File: src/rtl/mc_cpu_pkg.sv
// Shared encodings and enums for the multi-cycle MIPS-subset core.
package mc_cpu_pkg;

  localparam logic [5:0] OpRtype = 6'b000000;
  localparam logic [5:0] OpAddi  = 6'b001000;
  localparam logic [5:0] OpLw    = 6'b100011;
  localparam logic [5:0] OpSw    = 6'b101011;
  localparam logic [5:0] OpBeq   = 6'b000100;
  localparam logic [5:0] OpJ     = 6'b000010;
  localparam logic [5:0] OpHlt   = 6'b111111;

  localparam logic [5:0] FnAdd = 6'b100000;
  localparam logic [5:0] FnSub = 6'b100010;
  localparam logic [5:0] FnAnd = 6'b100100;
  localparam logic [5:0] FnOr  = 6'b100101;
  localparam logic [5:0] FnSlt = 6'b101010;

  typedef enum logic [2:0] {StFetch, StDecode, StExec, StMem, StWb, StHalt} state_e;

  typedef enum logic [2:0] {AluAdd, AluSub, AluAnd, AluOr, AluSlt} alu_op_e;

  function automatic logic is_legal(logic [5:0] op, logic [5:0] fn);
    logic ok;
    case (op)
      OpRtype: ok = (fn == FnAdd) || (fn == FnSub) || (fn == FnAnd) || (fn == FnOr) ||
                    (fn == FnSlt);
      OpAddi, OpLw, OpSw, OpBeq, OpJ, OpHlt: ok = 1'b1;
      default: ok = 1'b0;
    endcase
    return ok;
  endfunction

endpackage

File: src/rtl/mc_regfile.sv
// NREG x XLEN register file: two combinational reads, one synchronous write, r0 fixed at zero.
module mc_regfile #(
  parameter int unsigned XLEN = 32,
  parameter int unsigned NREG = 32
) (
  input  logic                    clk_i,
  input  logic                    rst_i,
  input  logic [$clog2(NREG)-1:0] raddr_a_i,
  input  logic [$clog2(NREG)-1:0] raddr_b_i,
  output logic [XLEN-1:0]         rdata_a_o,
  output logic [XLEN-1:0]         rdata_b_o,
  input  logic                    we_i,
  input  logic [$clog2(NREG)-1:0] waddr_i,
  input  logic [XLEN-1:0]         wdata_i
);

  logic [XLEN-1:0] regs_q [NREG];

  always_ff @(posedge clk_i or posedge rst_i) begin
    if (rst_i) begin
      for (int i = 0; i < int'(NREG); i++) regs_q[i] <= '0;
    end else if (we_i && (waddr_i != '0)) begin
      regs_q[waddr_i] <= wdata_i;
    end
  end

  assign rdata_a_o = regs_q[raddr_a_i];
  assign rdata_b_o = regs_q[raddr_b_i];

endmodule

File: src/rtl/mc_cpu.sv
// Multi-cycle MIPS-subset core with one shared memory port (req/ready), halt status and counters.
module mc_cpu
  import mc_cpu_pkg::*;
#(
  parameter int unsigned     XLEN     = 32,
  parameter int unsigned     NREG     = 32,
  parameter logic [XLEN-1:0] RESET_PC = '0
) (
  input  logic            clk,
  input  logic            rst,
  output logic            mem_req,
  output logic            mem_we,
  output logic [XLEN-1:0] mem_addr,
  output logic [XLEN-1:0] mem_wdata,
  input  logic [XLEN-1:0] mem_rdata,
  input  logic            mem_ready,
  output logic            halted,
  output logic            illegal,
  output logic            retired,
  output logic [XLEN-1:0] cycle_cnt,
  output logic [XLEN-1:0] instret_cnt
);

  localparam int unsigned RW = $clog2(NREG);

  state_e          state_q, state_d;
  logic [XLEN-1:0] pc_q, pc_d, a_q, a_d, b_q, b_d, alu_q, alu_d, mdr_q, mdr_d;
  logic [XLEN-1:0] cycle_q, cycle_d, instret_q, instret_d;
  logic [31:0]     ir_q, ir_d;
  logic            illegal_q, illegal_d, sw_done_q, sw_done_d, exec_retire;

  logic [5:0]      op, funct;
  logic [RW-1:0]   rs, rt, rd;
  logic [XLEN-1:0] imm, rf_a, rf_b, alu_opnd, alu_res;
  alu_op_e         alu_op;

  assign op    = ir_q[31:26];
  assign funct = ir_q[5:0];
  assign rs    = ir_q[21 +: RW];
  assign rt    = ir_q[16 +: RW];
  assign rd    = ir_q[11 +: RW];
  assign imm   = {{(XLEN-16){ir_q[15]}}, ir_q[15:0]};

  mc_regfile #(
    .XLEN(XLEN),
    .NREG(NREG)
  ) u_rf (
    .clk_i    (clk),
    .rst_i    (rst),
    .raddr_a_i(rs),
    .raddr_b_i(rt),
    .rdata_a_o(rf_a),
    .rdata_b_o(rf_b),
    .we_i     (state_q == StWb),
    .waddr_i  ((op == OpRtype) ? rd : rt),
    .wdata_i  ((op == OpLw) ? mdr_q : alu_q)
  );

  always_comb begin
    alu_op = AluAdd;
    if (op == OpRtype) begin
      case (funct)
        FnSub:   alu_op = AluSub;
        FnAnd:   alu_op = AluAnd;
        FnOr:    alu_op = AluOr;
        FnSlt:   alu_op = AluSlt;
        default: alu_op = AluAdd;
      endcase
    end
    alu_opnd = (op == OpRtype) ? b_q : imm;
    unique case (alu_op)
      AluSub:  alu_res = a_q - alu_opnd;
      AluAnd:  alu_res = a_q & alu_opnd;
      AluOr:   alu_res = a_q | alu_opnd;
      AluSlt:  alu_res = {{(XLEN-1){1'b0}}, ($signed(a_q) < $signed(alu_opnd))};
      default: alu_res = a_q + alu_opnd;
    endcase
  end

  always_comb begin
    state_d     = state_q;
    pc_d        = pc_q;
    ir_d        = ir_q;
    a_d         = a_q;
    b_d         = b_q;
    alu_d       = alu_q;
    mdr_d       = mdr_q;
    illegal_d   = illegal_q;
    sw_done_d   = 1'b0;
    exec_retire = 1'b0;
    unique case (state_q)
      StFetch: begin
        if (mem_ready) begin
          ir_d    = mem_rdata[31:0];
          pc_d    = pc_q + XLEN'(4);
          state_d = StDecode;
        end
      end
      StDecode: begin
        a_d = rf_a;
        b_d = rf_b;
        if (!is_legal(op, funct)) begin
          illegal_d = 1'b1;
          state_d   = StHalt;
        end else begin
          state_d = StExec;
        end
      end
      StExec: begin
        case (op)
          OpBeq: begin
            if (a_q == b_q) pc_d = pc_q + (imm << 2);
            exec_retire = 1'b1;
            state_d     = StFetch;
          end
          OpJ: begin
            pc_d        = {pc_q[XLEN-1:28], ir_q[25:0], 2'b00};
            exec_retire = 1'b1;
            state_d     = StFetch;
          end
          OpHlt: begin
            exec_retire = 1'b1;
            state_d     = StHalt;
          end
          OpLw, OpSw: begin
            alu_d   = alu_res;
            state_d = StMem;
          end
          default: begin
            alu_d   = alu_res;
            state_d = StWb;
          end
        endcase
      end
      StMem: begin
        if (mem_ready) begin
          if (op == OpSw) begin
            sw_done_d = 1'b1;
            state_d   = StFetch;
          end else begin
            mdr_d   = mem_rdata;
            state_d = StWb;
          end
        end
      end
      StWb:    state_d = StFetch;
      StHalt:  state_d = StHalt;
      default: state_d = StFetch;
    endcase
  end

  // Store completion is reported the cycle after ready so no output depends on mem_ready.
  assign retired   = exec_retire | (state_q == StWb) | sw_done_q;
  assign cycle_d   = (state_q != StHalt) ? cycle_q + XLEN'(1) : cycle_q;
  assign instret_d = retired ? instret_q + XLEN'(1) : instret_q;

  always_comb begin
    mem_req   = ~rst & ((state_q == StFetch) | (state_q == StMem));
    mem_we    = mem_req & (state_q == StMem) & (op == OpSw);
    mem_addr  = '0;
    if (mem_req) mem_addr = (state_q == StFetch) ? pc_q : alu_q;
    mem_wdata = mem_we ? b_q : '0;
  end

  assign halted      = (state_q == StHalt);
  assign illegal     = illegal_q;
  assign cycle_cnt   = cycle_q;
  assign instret_cnt = instret_q;

  always_ff @(posedge clk or posedge rst) begin
    if (rst) begin
      state_q   <= StFetch;
      pc_q      <= RESET_PC;
      ir_q      <= '0;
      a_q       <= '0;
      b_q       <= '0;
      alu_q     <= '0;
      mdr_q     <= '0;
      cycle_q   <= '0;
      instret_q <= '0;
      illegal_q <= 1'b0;
      sw_done_q <= 1'b0;
    end else begin
      state_q   <= state_d;
      pc_q      <= pc_d;
      ir_q      <= ir_d;
      a_q       <= a_d;
      b_q       <= b_d;
      alu_q     <= alu_d;
      mdr_q     <= mdr_d;
      cycle_q   <= cycle_d;
      instret_q <= instret_d;
      illegal_q <= illegal_d;
      sw_done_q <= sw_done_d;
    end
  end

endmodule

File: config.mk
export PLATFORM = asap7
export DESIGN_NAME = mc_cpu
export DESIGN_NICKNAME = d
export VERILOG_FILES = /design/src/rtl/mc_cpu_pkg.sv /design/src/rtl/mc_regfile.sv /design/src/rtl/mc_cpu.sv
export SDC_FILE = /design/constraint.sdc
export NUM_CORES = 2
export LEC_CHECK = 0
export BUFFER_PORTS_ARGS = -buffer_cell BUFx2_ASAP7_75t_R
export CORE_MARGIN = 1.2
export CORE_UTILIZATION = 64
export CORNER = TC
export CTS_CLUSTER_DIAMETER = 20
export DETAILED_ROUTE_END_ITERATION = 6
export PLACE_DENSITY = 0.86
export SYNTH_ARGS = -nofsm -noshare
export SYNTH_HDL_FRONTEND = slang
export SYNTH_SLANG_ARGS = --single-unit
export TNS_END_PERCENT = 10
File: constraint.sdc
# times in ps, capacitances in fF
create_clock -name clk -period 4690 [get_ports clk]
set_input_delay 703.5 -clock clk [delete_from_list [all_inputs] [get_ports clk]]
set_output_delay 703.5 -clock clk [all_outputs]
set_load 0.5 [all_outputs]
==> insert_results.sql <==
INSERT INTO impl_metrics (metric_group, metric, value, unit) VALUES
('yosys', 'yosysWarnings', '1', ''),
('sta', 'fmax', '621', 'MHz'),
('flow_run', 'maxCapViolCount', '0', ''),
('worst_hold_path', 'holdCritPathClass', 'reg2reg', ''),
('critical_path', 'r2r_slack', '3779', 'ps'),
('cts', 'clock_tree.buffer_depth', '3', ''),
('critical_path', 'critPathArrivalTime', '906', 'ps'),
('place', 'replace_congestion', '0.666', ''),
('cts', 'tritoncts', 'done', ''),
('sta', 'hold_slack', '61.7', 'ps'),
('place', 'detailed_place.area', '1270', 'sq um'),
('route', 'via_count', '98200', ''),
('sta', 'clock_skew', '13.9', 'ps'),
('route', 'top_layer_used', 'M7', ''),
('sta', 'slew_viol_final', '303', ''),
('finish', 'multi_input_comb_area', '670', 'sq um'),
('status', 'run_status', 'finished, violations left', ''),
('pwr', 'p_per_area', '1550', 'nW/um^2'),
('yosys', 'asyncSetResetFlopFracSynth', '1.00', ''),
('critical_path', 'cp.required', '3987', 'ps'),
('yosys', 'synthDominantCellAreaShare', '0.381', ''),
('sta', 'min_tclk_post_route', '1609', 'ps'),
('sta', 'grt_setup_unrepaired', 'no', ''),
('finish', 'layout-drive-gt1-share', '0.228', ''),
('global_route', 'grt_first_pass_wirelength', '50.1', 'mm'),
('cts', 'hold_buffers', '0', ''),
('yosys', 'synth_area', '1240', 'sq um'),
('route', 'drt-m2-wl', '8.83', 'mm'),
('finish', 'flow.area_growth_from_synthesis', '5.24', '%'),
('place', 'post-place-cells', '10700', ''),
('sta', 'setup_violations', '0', ''),
('sta', 'final.period_utilization', '0.343', ''),
('sta', 'tightestPinTransition', '409', 'ps'),
('cts', 'clk-insertion-delay-late', '104', 'ps'),
('yosys', 'synth_largest_area_cell', 'DFFASRHQNx1', ''),
('yosys', 'synthesis.area_per_instance', '0.129', 'sq um'),
('yosys', 'most_common_cell_in_the_netlist', 'AO21x1', ''),
('floorplanning', 'initial_utilization', '0.646', ''),
('pwr', 'leakage', '971', 'nW'),
('worst_hold_path', 'min-delay-start', 'instret_cnt[22]$_DFFE_PP0P_', ''),
('floorplanning', 'total_number_of_placement_rows', '162', ''),
('critical_path', 'critical_path.reg2reg.endpoint', 'alu_q[31]$_DFFE_PP0P_', ''),
('global_route', 'global_route.usage.total', '0.184', ''),
('finish', 'layout.cells.non_filler', '10800', ''),
('cts', 'htree_levels', '3', ''),
('cts', 'tritoncts_num_sinks', '1251', ''),
('finish', 'antenna_cells_inserted', '0', ''),
('route', 'routed-wl-m3', '16.9', 'mm'),
('route', 'routed_wirelength', '34.5', 'mm'),
('floorplanning', 'core_region_area', '1930', 'sq um'),
('sta', 'fin_tns_setup', '0', 'ps'),
('pwr', 'max-vdd-ir-drop', '0.000867', 'V'),
('sta', 'report.final.hold_viol_count', '0', ''),
('floorplanning', 'dieArea', '2160', 'sq um'),
('yosys', 'synth.top_cells.by_area', 'DFFASRHQNx1 (38%), AO21x1 (10%), OA211x2 (9.7%)', ''),
('yosys', 'synth.lib_cells_used.distinct', '47', ''),
('place', 'io_buffer_count', '167', ''),
('route', 'drc', '0', ''),
('place', 'detailedPlacementHpwl', '20.6', 'mm'),
('floorplanning', 'die_width', '46.5', 'um'),
('status', 'failed_checks', 'slew limit', ''),
('route', 'drt-vias-per-instance', '9.11', ''),
('finish', 'final_design_area_no_fill', '1310', 'sq um'),
('floorplanning', 'io_pins', '168', ''),
('worst_hold_path', 'min_delay_worst_endpoint', 'instret_cnt[22]$_DFFE_PP0P_', ''),
('route', 'route.m4.wl', '7.39', 'mm'),
('sta', 'postLayoutSetupSlackWorst', '3081', 'ps'),
('critical_path', 'crit_type', 'in2out', ''),
('critical_path', 'timing.rr.start', 'ir_q[28]$_DFFE_PP0P_', ''),
('cts', 'cts-buffers-inserted', '70', ''),
('route', 'detail_route.wl_per_cell', '3.20', 'um');
## report_power, final
| group | internal, W | switching [W] | leakage [nW] |
|---|---|---|---|
| logic | 0.000592 | 0.000649 | 723 |
| registers | 0.000374 | 0.000126 | 188 |
| clock network | 0.000172 | 0.000118 | 59.7 |
## flip-flops by register name, indices dropped and copies added, names as in the netlist
register / cells
instret_cnt: 32
a_q: 32
pc_q: 30
sw_done_q: 1
illegal: 1
alu_q: 32
b_q: 32
u_rf.regs_q: 992
mdr_q: 32
state_q: 3
cycle_cnt: 32
ir_q: 32
## worst max-delay path, stage by stage
cell,delay (ps)
BUFx2,23
OR2x2,31
OR3x1,32
BUFx3,53
INVx1,24
BUFx2,23
## how the worst max path moves through the flow
stage	start	endpoint	slack [ps]	depth (start not counted)
after CTS	rst	mem_we	3084	6
after detailed placement	rst	mem_we	3084	6
final	rst	mem_we	3081	6
after global routing	rst	mem_we	3076	6
after floorplan	rst	a_q[0]$_DFFE_PP0P_	467	1
after global placement	rst	mem_wdata[26]	3089	6
## layer usage
metal  track usage  up-vias
M1               -    33200
M2           0.407    52400
M3           0.381    11400
M4          0.0723     1186
M5          0.0447       76
M6         0.00125        4
M7        0.000281        -
## final cells by class
cell class,instances,area share
tap,406,0.00905
tie,1251,0.0418
clock inverter,21,0.00206
timing repair buffer,321,0.0227
sequential,1251,0.362
multi-input combinational,6757,0.512
inverter,671,0.0227
clock buffer,104,0.0273
## kinds of logic (layout without fill, tap and decap cells)
logic type / after synthesis / after routing / synth area share
adder cells (fa/ha/maj): 77 / 77 / 0.00836
buffers and inverters: 1625 / 1117 / 0.0797
AO/OA/AOI/OAI: 3243 / 3243 / 0.275
AND/OR/NAND/NOR: 3246 / 3246 / 0.231
flip-flops: 1251 / 1251 / 0.381
other: 1 / 1251 / 0.0000352
XOR/XNOR: 191 / 191 / 0.0247
## stage by stage
step,total power (W),util
6_report,0.00203,0.680
5_1_grt,0.00207,0.680
4_1_cts,0.00199,0.680
3_5_place_dp,0.00170,0.660
3_3_place_gp,0.00168,0.659
2_1_floorplan,0.00155,-
## cell usage in the layout (no fill, tap or decap), drive strengths merged, types with 20 or more instances in the layout
master / Yosys / final
OR3: 488 / 488
OA211: 1033 / 1033
XOR2: 44 / 44
AO221: 29 / 29
TIEHI: 1 / 1251
OR5: 34 / 34
NAND2: 975 / 975
BUF: 954 / 425
DFFASRHQN: 1251 / 1251
AND3: 208 / 208
INV: 671 / 689
AND2: 178 / 178
XNOR2: 147 / 147
OR4: 46 / 46
AOI21: 134 / 134
AO21: 1477 / 1477
OAI21: 64 / 64
NOR2: 1166 / 1166
AND4: 45 / 45
AOI211: 29 / 29
OA21: 284 / 284
OA222: 22 / 22
OAI22: 80 / 80
AOI22: 20 / 20
OR2: 84 / 84
MAJ: 73 / 73
Note: power is estimated with default switching activity, not from simulation.
